$ cat src/rtl/rsv_issue_ctrl_if.sv
// Dispatch, wakeup, scoreboard and issue signals of the reservation-station issue controller.
// Latency: none; this is wiring only.
// Backpressure: alloc_ready throttles dispatch, and scb_available gates issue.
interface rsv_issue_ctrl_if #(
  parameter int PIP_W     = 3,
  parameter int PREG_W    = 6,
  parameter int PAYLOAD_W = 32
);
  logic                 flush;
  logic                 alloc_valid;
  logic                 alloc_ready;
  logic [PIP_W-1:0]     alloc_pipe;
  logic [PREG_W-1:0]    alloc_preg_rd;
  logic [PREG_W-1:0]    alloc_preg_rs1;
  logic                 alloc_rs1_rdy;
  logic [PREG_W-1:0]    alloc_preg_rs2;
  logic                 alloc_rs2_rdy;
  logic [PAYLOAD_W-1:0] alloc_payload;
  logic                 wakeup_valid;
  logic [PREG_W-1:0]    wakeup_preg;
  logic [PIP_W-1:0]     scb_search_pip;
  logic                 scb_available;
  logic                 scb_req;
  logic                 iss_valid;
  logic [PIP_W-1:0]     iss_pipe;
  logic [PREG_W-1:0]    iss_preg_rd;
  logic [PAYLOAD_W-1:0] iss_payload;
  logic [2:0]           iss_rsv_id;

  // master: the reservation station itself
  modport master (
    input  flush, alloc_valid, alloc_pipe, alloc_preg_rd, alloc_preg_rs1, alloc_rs1_rdy,
           alloc_preg_rs2, alloc_rs2_rdy, alloc_payload, wakeup_valid, wakeup_preg, scb_available,
    output alloc_ready, scb_search_pip, scb_req, iss_valid, iss_pipe, iss_preg_rd, iss_payload,
           iss_rsv_id
  );

  // slave: dispatch, writeback, scoreboard and execution pipe around it
  modport slave (
    output flush, alloc_valid, alloc_pipe, alloc_preg_rd, alloc_preg_rs1, alloc_rs1_rdy,
           alloc_preg_rs2, alloc_rs2_rdy, alloc_payload, wakeup_valid, wakeup_preg, scb_available,
    input  alloc_ready, scb_search_pip, scb_req, iss_valid, iss_pipe, iss_preg_rd, iss_payload,
           iss_rsv_id
  );
endinterface

$ cat src/rtl/rsv_issue_ctrl.sv
// Reservation-station issue controller: age-ordered compacting queue that offers the oldest ready entry to the scoreboard.
// Latency: issue strobe 1 cycle after scb_req; wakeup-to-grant is 1 cycle (0 cycles with RSV_WAKEUP_BYPASS_EN defined).
// Backpressure: alloc_ready drops while full, and a denied candidate (scb_available=0) blocks all younger entries.
module rsv_issue_ctrl #(
  parameter logic [2:0] RSV_ID    = 3'b0,
  parameter int         N_ENTRY   = 4,
  parameter int         PIP_W     = 3,
  parameter int         PREG_W    = 6,
  parameter int         PAYLOAD_W = 32
) (
  input  logic              clk,
  input  logic              rst,
  rsv_issue_ctrl_if.master  bus
);
  localparam int IDX_W = $clog2(N_ENTRY);
  localparam int CNT_W = IDX_W + 1;

  typedef struct packed {
    logic                 valid;
    logic [PIP_W-1:0]     pipe;
    logic [PREG_W-1:0]    preg_rd;
    logic [PREG_W-1:0]    rs1;
    logic                 rs1_rdy;
    logic [PREG_W-1:0]    rs2;
    logic                 rs2_rdy;
    logic [PAYLOAD_W-1:0] payload;
  } entry_t;

  entry_t               ent_q [N_ENTRY];
  entry_t               ent_d [N_ENTRY];
  // One extra always-empty slot so the shift-down can read index i+1 uniformly
  entry_t               woken [N_ENTRY+1];
  entry_t               alloc_ent;
  logic [CNT_W-1:0]     count_q, count_d;
  logic [N_ENTRY-1:0]   ready_vec;
  logic                 cand_found;
  logic [IDX_W-1:0]     cand_idx;
  logic                 issue_fire;
  logic                 alloc_fire;
  logic [CNT_W-1:0]     wr_pos;
  logic                 iss_valid_q;
  logic [PIP_W-1:0]     iss_pipe_q;
  logic [PREG_W-1:0]    iss_preg_rd_q;
  logic [PAYLOAD_W-1:0] iss_payload_q;

  // Per-entry readiness for selection; the bypass lets a same-cycle wakeup count as ready
  always_comb begin
    ready_vec = '0;
    for (int i = 0; i < N_ENTRY; i++) begin
`ifdef RSV_WAKEUP_BYPASS_EN
      ready_vec[i] = ent_q[i].valid
          && (ent_q[i].rs1_rdy || (bus.wakeup_valid && ent_q[i].rs1 == bus.wakeup_preg))
          && (ent_q[i].rs2_rdy || (bus.wakeup_valid && ent_q[i].rs2 == bus.wakeup_preg));
`else
      ready_vec[i] = ent_q[i].valid && ent_q[i].rs1_rdy && ent_q[i].rs2_rdy;
`endif
    end
  end

  // Oldest ready entry wins: scan from the top so the lowest index is written last
  always_comb begin
    cand_found = 1'b0;
    cand_idx   = '0;
    for (int i = N_ENTRY - 1; i >= 0; i--) begin
      if (ready_vec[i]) begin
        cand_found = 1'b1;
        cand_idx   = IDX_W'(i);
      end
    end
  end

  assign issue_fire         = cand_found && bus.scb_available && !bus.flush && !rst;
  assign bus.scb_req        = issue_fire;
  assign bus.scb_search_pip = (cand_found && !rst) ? ent_q[cand_idx].pipe : '0;
  assign bus.alloc_ready    = (count_q != CNT_W'(N_ENTRY));
  assign alloc_fire         = bus.alloc_valid && bus.alloc_ready && !bus.flush;
  // An issue this cycle compacts the queue, so the new entry lands one slot lower
  assign wr_pos             = count_q - CNT_W'(issue_fire);
  assign bus.iss_rsv_id     = RSV_ID;
  assign bus.iss_valid      = iss_valid_q;
  assign bus.iss_pipe       = iss_pipe_q;
  assign bus.iss_preg_rd    = iss_preg_rd_q;
  assign bus.iss_payload    = iss_payload_q;

  // Next queue contents: apply wakeups, remove the issued entry, append the allocation
  always_comb begin
    alloc_ent         = '0;
    alloc_ent.valid   = 1'b1;
    alloc_ent.pipe    = bus.alloc_pipe;
    alloc_ent.preg_rd = bus.alloc_preg_rd;
    alloc_ent.rs1     = bus.alloc_preg_rs1;
    alloc_ent.rs1_rdy = bus.alloc_rs1_rdy
                        || (bus.wakeup_valid && bus.alloc_preg_rs1 == bus.wakeup_preg);
    alloc_ent.rs2     = bus.alloc_preg_rs2;
    alloc_ent.rs2_rdy = bus.alloc_rs2_rdy
                        || (bus.wakeup_valid && bus.alloc_preg_rs2 == bus.wakeup_preg);
    payload_copy: begin
      alloc_ent.payload = bus.alloc_payload;
    end

    woken[N_ENTRY] = '0;
    for (int i = 0; i < N_ENTRY; i++) begin
      woken[i] = ent_q[i];
      if (bus.wakeup_valid && ent_q[i].valid) begin
        if (ent_q[i].rs1 == bus.wakeup_preg) woken[i].rs1_rdy = 1'b1;
        if (ent_q[i].rs2 == bus.wakeup_preg) woken[i].rs2_rdy = 1'b1;
      end
    end

    for (int i = 0; i < N_ENTRY; i++) begin
      ent_d[i] = woken[i];
      if (issue_fire && i >= int'(cand_idx)) ent_d[i] = woken[i+1];
      if (alloc_fire && CNT_W'(i) == wr_pos) ent_d[i] = alloc_ent;
      if (bus.flush) ent_d[i] = '0;
    end

    count_d = count_q + CNT_W'(alloc_fire) - CNT_W'(issue_fire);
    if (bus.flush) count_d = '0;
  end

  // Queue state register
  always_ff @(posedge clk) begin
    if (rst) begin
      for (int i = 0; i < N_ENTRY; i++) ent_q[i] <= '0;
      count_q <= '0;
    end else begin
      for (int i = 0; i < N_ENTRY; i++) ent_q[i] <= ent_d[i];
      count_q <= count_d;
    end
  end

  // Issue register: strobe follows the grant, data holds between issues
  always_ff @(posedge clk) begin
    if (rst) begin
      iss_valid_q   <= 1'b0;
      iss_pipe_q    <= '0;
      iss_preg_rd_q <= '0;
      iss_payload_q <= '0;
    end else begin
      iss_valid_q <= issue_fire;
      if (issue_fire) begin
        iss_pipe_q    <= ent_q[cand_idx].pipe;
        iss_preg_rd_q <= ent_q[cand_idx].preg_rd;
        iss_payload_q <= ent_q[cand_idx].payload;
      end
    end
  end
endmodule

$ cat src/flat_wrapper.sv
// flat-port wrapper written by rule: the top's interface ports become plain ports
module rsv_issue_ctrl_flat 
#(
  parameter logic [2:0] RSV_ID    = 3'b0,
  parameter int         N_ENTRY   = 4,
  parameter int         PIP_W     = 3,
  parameter int         PREG_W    = 6,
  parameter int         PAYLOAD_W = 32
)
  (clk, rst, bus_flush, bus_alloc_valid, bus_alloc_pipe, bus_alloc_preg_rd, bus_alloc_preg_rs1, bus_alloc_rs1_rdy, bus_alloc_preg_rs2, bus_alloc_rs2_rdy, bus_alloc_payload, bus_wakeup_valid, bus_wakeup_preg, bus_scb_available, bus_alloc_ready, bus_scb_search_pip, bus_scb_req, bus_iss_valid, bus_iss_pipe, bus_iss_preg_rd, bus_iss_payload, bus_iss_rsv_id);
  rsv_issue_ctrl_if #(.PIP_W(PIP_W), .PREG_W(PREG_W), .PAYLOAD_W(PAYLOAD_W)) bus_i ();
  input  logic clk;
  input  logic rst;
  input wire logic [$bits(bus_i.flush)-1:0] bus_flush;
  input wire logic [$bits(bus_i.alloc_valid)-1:0] bus_alloc_valid;
  input wire logic [$bits(bus_i.alloc_pipe)-1:0] bus_alloc_pipe;
  input wire logic [$bits(bus_i.alloc_preg_rd)-1:0] bus_alloc_preg_rd;
  input wire logic [$bits(bus_i.alloc_preg_rs1)-1:0] bus_alloc_preg_rs1;
  input wire logic [$bits(bus_i.alloc_rs1_rdy)-1:0] bus_alloc_rs1_rdy;
  input wire logic [$bits(bus_i.alloc_preg_rs2)-1:0] bus_alloc_preg_rs2;
  input wire logic [$bits(bus_i.alloc_rs2_rdy)-1:0] bus_alloc_rs2_rdy;
  input wire logic [$bits(bus_i.alloc_payload)-1:0] bus_alloc_payload;
  input wire logic [$bits(bus_i.wakeup_valid)-1:0] bus_wakeup_valid;
  input wire logic [$bits(bus_i.wakeup_preg)-1:0] bus_wakeup_preg;
  input wire logic [$bits(bus_i.scb_available)-1:0] bus_scb_available;
  output wire logic [$bits(bus_i.alloc_ready)-1:0] bus_alloc_ready;
  output wire logic [$bits(bus_i.scb_search_pip)-1:0] bus_scb_search_pip;
  output wire logic [$bits(bus_i.scb_req)-1:0] bus_scb_req;
  output wire logic [$bits(bus_i.iss_valid)-1:0] bus_iss_valid;
  output wire logic [$bits(bus_i.iss_pipe)-1:0] bus_iss_pipe;
  output wire logic [$bits(bus_i.iss_preg_rd)-1:0] bus_iss_preg_rd;
  output wire logic [$bits(bus_i.iss_payload)-1:0] bus_iss_payload;
  output wire logic [$bits(bus_i.iss_rsv_id)-1:0] bus_iss_rsv_id;
  assign bus_i.flush = bus_flush;
  assign bus_i.alloc_valid = bus_alloc_valid;
  assign bus_i.alloc_pipe = bus_alloc_pipe;
  assign bus_i.alloc_preg_rd = bus_alloc_preg_rd;
  assign bus_i.alloc_preg_rs1 = bus_alloc_preg_rs1;
  assign bus_i.alloc_rs1_rdy = bus_alloc_rs1_rdy;
  assign bus_i.alloc_preg_rs2 = bus_alloc_preg_rs2;
  assign bus_i.alloc_rs2_rdy = bus_alloc_rs2_rdy;
  assign bus_i.alloc_payload = bus_alloc_payload;
  assign bus_i.wakeup_valid = bus_wakeup_valid;
  assign bus_i.wakeup_preg = bus_wakeup_preg;
  assign bus_i.scb_available = bus_scb_available;
  assign bus_alloc_ready = bus_i.alloc_ready;
  assign bus_scb_search_pip = bus_i.scb_search_pip;
  assign bus_scb_req = bus_i.scb_req;
  assign bus_iss_valid = bus_i.iss_valid;
  assign bus_iss_pipe = bus_i.iss_pipe;
  assign bus_iss_preg_rd = bus_i.iss_preg_rd;
  assign bus_iss_payload = bus_i.iss_payload;
  assign bus_iss_rsv_id = bus_i.iss_rsv_id;
  rsv_issue_ctrl #(.RSV_ID(RSV_ID), .N_ENTRY(N_ENTRY), .PIP_W(PIP_W), .PREG_W(PREG_W), .PAYLOAD_W(PAYLOAD_W)) u_core (.clk(clk), .rst(rst), .bus(bus_i));
endmodule
$ cat config.mk
export PLATFORM = ihp-sg13g2
export DESIGN_NAME = rsv_issue_ctrl_flat
export DESIGN_NICKNAME = d
export VERILOG_FILES = /design/src/rtl/rsv_issue_ctrl_if.sv /design/src/rtl/rsv_issue_ctrl.sv /design/src/flat_wrapper.sv
export SDC_FILE = /design/constraint.sdc
export NUM_CORES = 1
export LEC_CHECK = 0
export ABC_AREA = 1
export BUFFER_PORTS_ARGS = -buffer_cell sg13g2_buf_2
export CAP_MARGIN = 20
export CORE_UTILIZATION = 53
export CTS_CLUSTER_SIZE = 7
export DETAILED_ROUTE_END_ITERATION = 7
export PLACE_DENSITY = 0.77
export SKIP_LAST_GASP = 1
export SLEW_MARGIN = 25
export SYNTH_ARGS = -nofsm -noshare
export SYNTH_HDL_FRONTEND = slang
export SYNTH_SLANG_ARGS = --single-unit
$ cat constraint.sdc
create_clock -name clk -period 3 [get_ports clk]
set_clock_uncertainty 0.1 [all_clocks]
set_input_delay 0.3 -clock clk [delete_from_list [all_inputs] [get_ports clk]]
set_output_delay 0.3 -clock clk [all_outputs]
set_load 0.05 [all_outputs]
# After elaboration in Yosys (flattened, before gate mapping)
# Memories as Yosys holds them, arrays and structs flattened.
# Cells that the tools add are included.
# totals
n_memories	1
out_inout_bits	50
reg_bits	45
ram_bits	224
input_bits	67
# mem_list
memory	depth	word_bits	rd	rd_ports_with_merged_regs	wr	line_no	rtl
u_core.ent_q	4	56	5	0	4	rsv_issue_ctrl.sv:29	entry_t ent_q [N_ENTRY];
# op_classes
bitwise_logic	4
order_cmp	3
addsub	3
n_reduce_logical	33
n_mux	44
n_eq_ne	14
# ops
operator	n
2-to-1 mux 56 bit	16
== test 6 bit	10
logical AND 1 bit	27
2-to-1 mux 1 bit	23
2-to-1 mux 2 bit	4
== test 2 x 3 -> 1 bit (first input constant)	2
subtractor 3 x 1 -> 3 bit	2
>= comparator 1 x 2 -> 1 bit (first input constant)	2
OR 1 bit	4
adder 3 x 1 -> 3 bit	1
== test 1 x 3 -> 1 bit (first input constant)	1
logical NOT 3 bit	1
2-to-1 mux 3 bit	1
!= test 3 bit (second input constant)	1
>= comparator 2 bit (first input constant)	1
logical NOT 1 bit	2
logical OR 1 bit	2
OR reduction 2 bit	1

# Longest topological paths before layout
# Gate-level depths: netlist of run 1.
# An unclocked memory read counts as a cell.
# depth
depth_word	16
mapped_depth	18
mapped_depth_nobuf	13

# Least setup slack after synthesis of run 1
# No wires, ideal clock.
# synth_path
kind	input-to-reg
start	input bus_flush
end	memory u_core.ent_q[1][10] (netlist name)
setup_slack_ns	1.341
stages	18
setup_time_ns	0.128
path_buffers	7
t_arrival_ns	1.431
path_cell_list	nor2_2 -> buf_8 -> inv_8 -> nor2b_2 -> buf_8 -> nand2_2 -> buf_8 -> nand2_2 -> nand2_2 -> nor2b_2 -> buf_8 -> nand3_1 -> buf_4 -> buf_16 -> buf_8 -> nand2_2 -> nand2_2 -> a21oi_2
# synth_lines
element	line_no	rtl
from (decl)	flat_wrapper.sv:14	input wire logic [$bits(bus_i.flush)-1:0] bus_flush;
to (decl)	rsv_issue_ctrl.sv:29	

==> results of run 1 <==
==> registers in the layout, indices dropped and copies added (netlist names) <==
name and count:
u_core.bus.iss_pipe 3, u_core.bus.iss_preg_rd 6, u_core.count_q 3, u_core.ent_q 224, u_core.bus.iss_valid 1, u_core.bus.iss_payload 32
==> cell usage after synthesis <==
cell type / n
nor2_1: 185
tielo: 1
nor3_1: 7
buf_16: 4
inv_1: 183
dfrbpq_1: 269
a21o_1: 53
a21oi_2: 32
nand2b_1: 48
nor2b_2: 3
xor2_1: 9
a22oi_1: 49
and3_1: 2
o21ai_1: 100
nor2b_1: 26
nand2_1: 245
and2_1: 3
buf_8: 23
nand4_1: 7
buf_4: 30
inv_8: 1
nor3_2: 1
xnor2_1: 8
nand2_2: 78
buf_1: 89
tiehi: 1
nor2_2: 6
buf_2: 50
a221oi_1: 5
a21oi_1: 387
inv_2: 3
nand3_1: 233
nor4_1: 4
==> area by class of cell <==
cell class / instances / area, µm² / share of cell area (%)
inverters: 187 / 1040 / 2.99
clock inverters: 1 / 10.9 / 0.0314
multi-input cells: 1491 / 13500 / 39.0
tie cells: 272 / 1970 / 5.69
flip-flops and latches: 269 / 13200 / 38.0
repair buffers: 374 / 2960 / 8.52
clock buffers: 49 / 2030 / 5.84
==> routing by layer <==
layer   global-route usage [%]  vias up  share of wire [%]
Metal5                       0        -              0.039
Metal2                    28.9     7115                 52
Metal1                       -     8052                  -
Metal3                    17.8      565                 43
Metal4                   0.420        6                5.3
==> power breakdown <==
part | total, µW | switching [µW] | internal, µW
clock | 3290 | 1140 | 2150
sequential | 4910 | 10.9 | 4900
combinational | 322 | 231 | 91.5
==> how the worst min path moves through the flow <==
stage,slack (ns),from,to,cells past startpoint
global route,0.05,bus_alloc_payload[10],u_core.ent_q[3][10],3
CTS,0.05,bus_alloc_preg_rd[4],u_core.ent_q[3][50],3
floorplan,0.18,u_core.ent_q[3][0],u_core.ent_q[3][0],2
finish,0.08,bus_alloc_preg_rd[4],u_core.ent_q[3][50],3
global placement,0.19,u_core.ent_q[3][1],u_core.ent_q[3][1],2
detailed placement,0.20,u_core.ent_q[3][9],u_core.ent_q[3][9],2
==> through the flow <==
step / instance area, µm² / total power (µW) / hold WS (ns)
CTS: 34700 / 8520 / 0.0494
detailed placement: 32700 / 5260 / 0.196
finish: 34700 / 8520 / 0.0781
global placement: 32700 / 5250 / 0.193
global route: 34700 / 8700 / 0.0495
floorplan: 32000 / 5150 / 0.182
==> kinds of logic (layout without fill, tap and decap cells) <==
logic type | Yosys count | count (layout)
XOR/XNOR | 17 | 17
buffers and inverters | 383 | 611
AO/OA/AOI/OAI | 626 | 626
AND/OR/NAND/NOR | 848 | 848
other | 2 | 272
flip-flops | 269 | 269
==> worst max-delay path, stage by stage, from the launching register on <==
cell      delay (ns)
dfrbpq_1        0.21
nand2_1         0.07
nor2_2          0.10
nand2_1         0.07
nand2b_1        0.04
nand2_1         0.21
inv_1           0.19
buf_1           0.20
a21oi_1         0.12
a22oi_1         0.20
nor2b_1         0.07
buf_2           0.15
==> out/metrics.cfg, run 1 <==
[logic_synthesis]
yosysTopAreaCell = dfrbpq_1
yosys.area_share.simple_pct = 23.7
synth.area.mux_share_pct = 0
synth_compound_area_share_pct = 20.5
synth-xor-area-share_pct = 0.822
syn_area_um2 = 30000
synth.distinct_cells = 33
yosys-top-cells-area = dfrbpq_1 44%, a21oi_1 12%, nand3_1 7.0%
synth_seq_cells = 269
synth_comb_area_leader = simple AND/OR/NAND/NOR gates
synth-seq-area-share_pct = 43.9
syn_inst = 2145
synth_top_area_share_pct = 43.9
syn-mean-instance-area_um2 = 14.0
yosysWarnings = 1

[clocking]
htree_levels = 3
postCtsSetupBuffers = 0
path_clk_slew_ns = 0.02
clk_path_buf_depth = 3
clk_latency_ns = 0.31
cts_tree = done
cts_buffers = 48
cts_resized = 0
root_buffer = buf_8
cts-hold-fix-buffers = 0
clock-sinks = 269

[routing]
wl_um = 66000
wl_per_cell_um = 25.0
vias_per_cell = 5.95
wl_metal3_um = 28200
drt_first_pass_iters = 5
num_vias = 15738
drtIter0Drc = 1029
drcViolationCount = 0
detail-route-antenna-nets = 0
metal4WireLength_um = 3470
metal2Wirelength_um = 34300

[timing]
fmax_mhz = 428
worst_pin_slew_ns = 0.523
finalMaxSlewViolations = 0
rsz0062_at_grt = no
fanout_violations = 0
fin_setup_tns_ns = 0
max_slew_margin_pct = 79.1
finalSetupViolCount = 0
hold_violations = 0
fin_ws_ns = 0.665
timing.final.crit_share_pct = 77.8
period_needed_ns = 2.33

[layout]
fillers = 2984
most-common-layout-cells = 387 x a21oi_1, 269 x dfrbpq_1, 269 x tiehi, 252 x buf_1, 245 x nand2_1
postLayoutCoreUtil_pct = 62.3
antenna_cells = 0
mostFrequentLayoutCell = a21oi_1
drive_gt1_share_pct = 11.2
final_cells = 2643
layout.nets = 2710
area_delta_synth_final_pct = 15.6

[setup_path]
rrSetupSlack_ns = 0.77
cp-startpoint = u_core.ent_q[3][55]
reg2reg_depth = 13
critPathMaxFanout = 8
crit_end = bus_scb_search_pip[2]
rr_startpoint = u_core.count_q[2]
arrival_ns = 1.93
critPathRequiredTime_ns = 2.60
crit_type = flip-flop to output pin
cp-start-kind = flip-flop
endpoint_kind = output pin
timing.rr.end = u_core.ent_q[1][33]

[placed_design]
dp_slack_ns = 0.534
place_hpwl_um = 51600
gp_congestion = 0.522
placed_cells = 2593
port_buffers = 113

[global_route]
gr-total-overflow = 0
grt_pass1_vias = 15413
grt_pass1_wl_um = 103000
grt.total_usage_pct = 11.5
antenna_found_initial = 0
grt_start_max_net_pins = 9

[floorplan]
die_y_um = 273
io_pins = 117
rows = 62
die-area_um2 = 74500
start_util_pct = 53.9
well_tap_count = 0
die_x_um = 273
coreArea_um2 = 55700

[pwr]
p_leak_uw = 1.47
ir_drop_uv = 7310
power_density_nw_per_um2 = 246

[hold_path]
hold_path.class = primary input to flip-flop

[status]
status = completed

[flow_run]
max_cap_violations = 0

No activity file was read; power rests on OpenSTA's default activity.
==> run 2: changes to the inputs <==
clock period = 2.4 ns   (was 3 ns; I/O delays follow)
==> run 2 against run 1 <==
Clock-buffer cell count unchanged. Register-to-register slack lost 0.44 ns. Global-route usage shrank 0.17 points. Largest cell class unchanged. Highest routed layer unchanged.
==> out/metrics.cfg, run 2 (synthesis results as in run 1) <==
[clocking]
postCtsSetupBuffers = 0
path_clk_slew_ns = 0.03
clock-sinks = 269
cts-hold-fix-buffers = 7
cts_tree = done
cts_buffers = 48
htree_levels = 3
cts_resized = 0
clk_path_buf_depth = 3
clk_latency_ns = 0.31
root_buffer = buf_8

[setup_path]
reg2reg_depth = 12
rrSetupSlack_ns = 0.33
critPathMaxFanout = 8
critPathRequiredTime_ns = 2.06
cp-startpoint = u_core.ent_q[0][55]
endpoint_kind = output pin
path_cells = nand2_1, nor2_2, nor2_2, inv_1, nor2_1, inv_1, buf_1, a21oi_1, a22oi_1, nor2b_1, buf_2
critPathSlowestCell = buf_1
timing.rr.end = u_core.bus.iss_payload[15]
crit_type = flip-flop to output pin
rr_startpoint = u_core.ent_q[3][32]
max_stage_delay_ns = 0.21
cp-start-kind = flip-flop
arrival_ns = 1.77

[hold_path]
hp-start = bus_alloc_payload[30]
hold_path_depth = 3
min_delay_worst_endpoint = u_core.ent_q[3][30]
hold_path.class = primary input to flip-flop

[flow_run]
max_cap_violations = 0

[routing]
drt_first_pass_iters = 5
top_layer = Metal5
wl_metal3_um = 28300
num_vias = 15893
wl_per_cell_um = 24.7
metal2Wirelength_um = 34100
wl_um = 65900
metal4WireLength_um = 3460
detail-route-antenna-nets = 0
vias_per_cell = 5.96
drtIter0Drc = 1020
drcViolationCount = 0

[placed_design]
port_buffers = 113
place_area_um2 = 32900
gp_congestion = 0.515
place_hpwl_um = 51700

[timing]
rsz0062_at_grt = no
hold_violations = 0
timing.final.crit_share_pct = 88.1
worst_pin_slew_ns = 0.262
fin_setup_tns_ns = 0
finalMaxSlewViolations = 0
finalSetupViolCount = 0
fanout_violations = 0
period_needed_ns = 2.11
max_slew_margin_pct = 89.6
fmax_mhz = 473

[global_route]
antenna_found_initial = 0
gr-total-overflow = 0
grt_start_max_net_pins = 9
grt_pass1_wl_um = 103000
grt_pass1_vias = 15352
grt.total_usage_pct = 11.3

[floorplan]
start_util_pct = 53.9
die_x_um = 273
io_pins = 117
coreArea_um2 = 55700
die-area_um2 = 74500
well_tap_count = 0
rows = 62
die_y_um = 273

[layout]
antenna_cells = 0
mostFrequentLayoutCell = a21oi_1
largest_reg_flops = 224
stdcell_area_um2 = 35000
drive_gt1_share_pct = 11.6
multiInputGateArea_um2 = 13500
area_delta_synth_final_pct = 16.8
regArea_um2 = 13200
fillers = 2907
layout.nets = 2733
largest_register = u_core.ent_q
most-common-layout-cells = 387 x a21oi_1, 269 x dfrbpq_1, 269 x tiehi, 253 x buf_1, 245 x nand2_1

[status]
status = completed

[pwr]
ir_drop_uv = 10100
power_density_nw_per_um2 = 304
p_leak_uw = 1.46

-- run 2: changes by cell type in the layout (fill, tap and decap cells not counted), sizes merged --
cell,before,now
buf,423,438
dlygate4sd3,0,8
-- run 2: report_power, final --
part / switching [µW] / internal, µW
Combinational: 290 / 123
Clock: 1400 / 2690
Sequential: 13.4 / 6120
-- run 2: routing by layer --
| metal | global-route usage [%] | vias to the layer above |
|---|---|---|
| Metal4 | 0.311 | 11 |
| Metal1 | - | 8096 |
| Metal3 | 17.7 | 633 |
| Metal5 | 0 | - |
| Metal2 | 28.5 | 7153 |
-- run 2: final cells by class --
cell class | count | area share [%]
clock inverters | 1 | 0.0311
tie cells | 272 | 5.63
inverters | 187 | 2.96
flip-flops and latches | 269 | 37.6
clock buffers | 49 | 5.78
repair buffers | 397 | 9.39
multi-input cells | 1491 | 38.6
-- run 2: stage by stage --
stage	total power [µW]	hold WS (ns)	utilization [%]	cells	setup slack, ns
2_1_floorplan	6440	0.182	-	2415	0.801
3_3_place_gp	6570	0.194	59.0	2608	0.363
3_5_place_dp	6580	0.197	59.0	2608	0.280
4_1_cts	10600	0.00208	62.9	2665	0.299
5_1_grt	10900	0.00399	62.9	2666	0.162
6_report	10600	0.0281	62.9	2666	0.285
-- run 2: worst max-delay path: cells and delay by family (launching register included) --
| family | cells | cell delay [ns] |
|---|---|---|
| AOI/OAI and AO/OA | 2 | 0.27 |
| and+or+nand+nor | 5 | 0.43 |
| buffers and inverters | 4 | 0.58 |
| DFF | 1 | 0.19 |
-- run 2: how the worst max path moves through the flow --
stage,to,depth (start not counted),slack (ns)
finish,bus_scb_search_pip[0],11,0.29
detailed placement,u_core.ent_q[1][50],14,0.28
floorplan,u_core.ent_q[1][10],18,0.80
global route,bus_scb_search_pip[0],10,0.16
global placement,u_core.bus.iss_payload[13],12,0.36
CTS,bus_scb_search_pip[0],10,0.30
==> run 3: changes to the inputs <==
ABC_AREA = unset   (was 1)
CORE_UTILIZATION = 55   (was 53)
PLACE_DENSITY = unset   (was 0.77)
PLACE_DENSITY_LB_ADDON = 0.15   (was unset)
==> run 3 against run 2 <==
Synthesized cell count fell by 21%. Sequential share of layout area rose by 2.9 points. Setup slack got worse by 0.050 ns. Total power fell by 0.64%. Flip-flop and latch count did not move. Largest power group unchanged. Via count fell by 20%. Critical path depth fell by 4. Highest routed layer is now Metal4. Register-to-register slack got worse by 0.02 ns.
==> out/metrics.cfg, run 3 <==
[logic_synthesis]
synth_compound_area_share_pct = 9.77
synth-xor-area-share_pct = 3.30
synth_comb_area_leader = simple AND/OR/NAND/NOR gates
synth_most_common_cell = nor2_1
syn-mean-instance-area_um2 = 16.3
synth.distinct_cells = 35
yosys-top-cells-area = dfrbpq_1 48%, mux2_1 11%, nor2_1 7.1%
yosysTopAreaCell = dfrbpq_1
yosys.area_share.simple_pct = 21.7
yosysWarnings = 1
synth_seq_cells = 269
synth.area.mux_share_pct = 10.5
syn_inst = 1703
syn_area_um2 = 27700
synth-seq-area-share_pct = 47.5
synthFlopType = dfrbpq_1
synth_top_area_share_pct = 47.5
synth_common_cells = 270 x nor2_1, 269 x dfrbpq_1, 161 x mux2_1

[layout]
mostFrequentLayoutCell = nor2_1
area_delta_synth_final_pct = 17.2
antenna_cells = 0
largest_register = u_core.ent_q
drive_gt1_share_pct = 8.81
most-common-layout-cells = 270 x nor2_1, 269 x dfrbpq_1, 269 x tiehi, 175 x buf_1, 161 x mux2_1
largest_reg_flops = 224
fillers = 2520
layout.nets = 2223
postLayoutCoreUtil_pct = 65.0
final_cells = 2156

[timing]
period_needed_ns = 2.16
finalMaxSlewViolations = 0
fin_setup_tns_ns = 0
rsz0062_at_grt = no
hold_violations = 0
worst_pin_slew_ns = 0.369
timing.final.crit_share_pct = 90.2
fmax_mhz = 462
max_slew_margin_pct = 85.3
finalSetupViolCount = 0
fanout_violations = 0

[global_route]
grt_pass1_vias = 13074
grt.total_usage_pct = 11.3
gr-total-overflow = 0
grt_start_max_net_pins = 9
antenna_found_initial = 0
grt_pass1_wl_um = 91400

[clocking]
clk_latency_ns = 0.31
cts_resized = 0
clock-sinks = 269
clk_path_buf_depth = 3
cts_buffers = 48
path_clk_slew_ns = 0.03
postCtsSetupBuffers = 0
cts_tree = done
htree_levels = 3
root_buffer = buf_8
cts-hold-fix-buffers = 0

[pwr]
pwr-share-comb_pct = 3.5
power_density_nw_per_um2 = 325
power_frac_seq_pct = 58.0
ir_drop_uv = 4490
p_clk_share_pct = 38.5
swShare_pct = 15.4
p_int_uw = 8940
p_leak_uw = 1.26
switching_power_uw = 1630
power.total_uw = 10600

[routing]
wl_metal3_um = 25600
wl_um = 58700
metal4WireLength_um = 2030
vias_per_cell = 5.93
detail-route-antenna-nets = 0
drt_first_pass_iters = 5
drcViolationCount = 0
num_vias = 12784
metal2Wirelength_um = 31100
drtIter0Drc = 712
wl_per_cell_um = 27.2

[status]
status = completed

[hold_path]
min_delay_worst_endpoint = u_core.ent_q[3][21]
hold_path.class = primary input to flip-flop
hold_path_depth = 3
hp-start = bus_alloc_payload[21]

[setup_path]
timing.rr.end = u_core.ent_q[3][4]
path_cells = nand3_1, nand4_1, nand2_1, inv_2, buf_1, buf_1, buf_2
critPathSlowestCell = nand3_1
arrival_ns = 1.82
endpoint_kind = output pin
max_stage_delay_ns = 0.24
cp-startpoint = u_core.ent_q[2][55]
crit_family = buffers and inverters
reg2reg_depth = 9
critPathMaxFanout = 8
cp-start-kind = flip-flop
rrSetupSlack_ns = 0.31
path_buf_inv = 4
crit_type = flip-flop to output pin
rr_startpoint = u_core.ent_q[2][55]
critPathRequiredTime_ns = 2.06
path_common_cell = buf_1

[floorplan]
die-area_um2 = 67400
die_y_um = 260
start_util_pct = 55.5
well_tap_count = 0
coreArea_um2 = 50000
io_pins = 117
die_x_um = 260
rows = 59

[placed_design]
gp_congestion = 0.487
place_hpwl_um = 44900
port_buffers = 113
placed_cells = 2106

[flow_run]
max_cap_violations = 0

run 3: changes by cell type in the layout (fill, tap and decap cells not counted), moves of 31 or more:
cell,delta
nor3_1,+147
buf_1,-78
nor2_1,+85
nand2_1,-145
inv_1,-136
nand3_1,-170
a221oi_1,+35
nand2_2,-78
mux2_1,+161
xor2_1,+36
a22oi_1,-46
a21oi_1,-297
a21oi_2,-31
run 3: through the flow:
step,hold WS (ns),setup WS [ns],instance area [µm²]
6_report,0.0363,0.235,32500
4_1_cts,0.00729,0.242,32500
2_1_floorplan,0.193,0.903,29700
3_3_place_gp,0.188,0.465,30500
3_5_place_dp,0.193,0.387,30500
5_1_grt,0.00683,0.0753,32500
run 3: cell families (layout without fill, tap and decap cells):
| logic type | Yosys count | count (layout) |
|---|---|---|
| XOR/XNOR | 63 | 63 |
| AO/OA/AOI/OAI | 258 | 258 |
| AND/OR/NAND/NOR | 727 | 727 |
| other | 2 | 272 |
| buffers and inverters | 223 | 406 |
| multiplexers | 161 | 161 |
| flip-flops | 269 | 269 |
run 3: worst reg2reg max path, stage delays in order (launching register included):
cell and delay [ns]:
dfrbpq_1 0.20, nand3_1 0.13, nand4_1 0.33, nand2_1 0.18, inv_2 0.15, nor3_1 0.15, buf_1 0.27, buf_1 0.27
nand2_1 0.09, a21oi_1 0.08
run 3: area by class of cell:
| cell class | instances | area, µm² | share of cell area [%] |
|---|---|---|---|
| inverters | 48 | 263 | 0.809 |
| tie cells | 272 | 1970 | 6.07 |
| flip-flops and latches | 269 | 13200 | 40.5 |
| clock inverters | 1 | 10.9 | 0.0335 |
| repair buffers | 308 | 2500 | 7.68 |
| clock buffers | 49 | 2030 | 6.23 |
| multi-input cells | 1209 | 12600 | 38.6 |
run 3: power groups by stage:
| stage | logic (µW) | clock network (µW) | registers (µW) |
|---|---|---|---|
| 2_1_floorplan | 258 | 0 | 6180 |
| 3_3_place_gp | 356 | 0 | 6180 |
| 3_5_place_dp | 361 | 0 | 6180 |
| 4_1_cts | 363 | 4100 | 6130 |
| 5_1_grt | 413 | 4280 | 6130 |
| 6_report | 372 | 4070 | 6130 |
run 3: routing by layer:
| layer | global-route usage (%) | vias up | part of all wire (%) |
|---|---|---|---|
| Metal3 | 17.9 | 300 | 44 |
| Metal5 | 0 | - | 0 |
| Metal1 | - | 6622 | - |
| Metal2 | 28.2 | 5862 | 53 |
| Metal4 | 0.312 | 0 | 3.4 |
run 3: worst max path at each step:
stage	cells past startpoint	slack (ns)	end
final	7	0.24	bus_scb_req
after global routing	7	0.08	bus_scb_req
after CTS	7	0.24	bus_scb_search_pip[1]
after detailed placement	9	0.39	u_core.ent_q[3][4]
after global placement	9	0.47	u_core.ent_q[3][2]
after floorplan	9	0.90	bus_scb_search_pip[2]
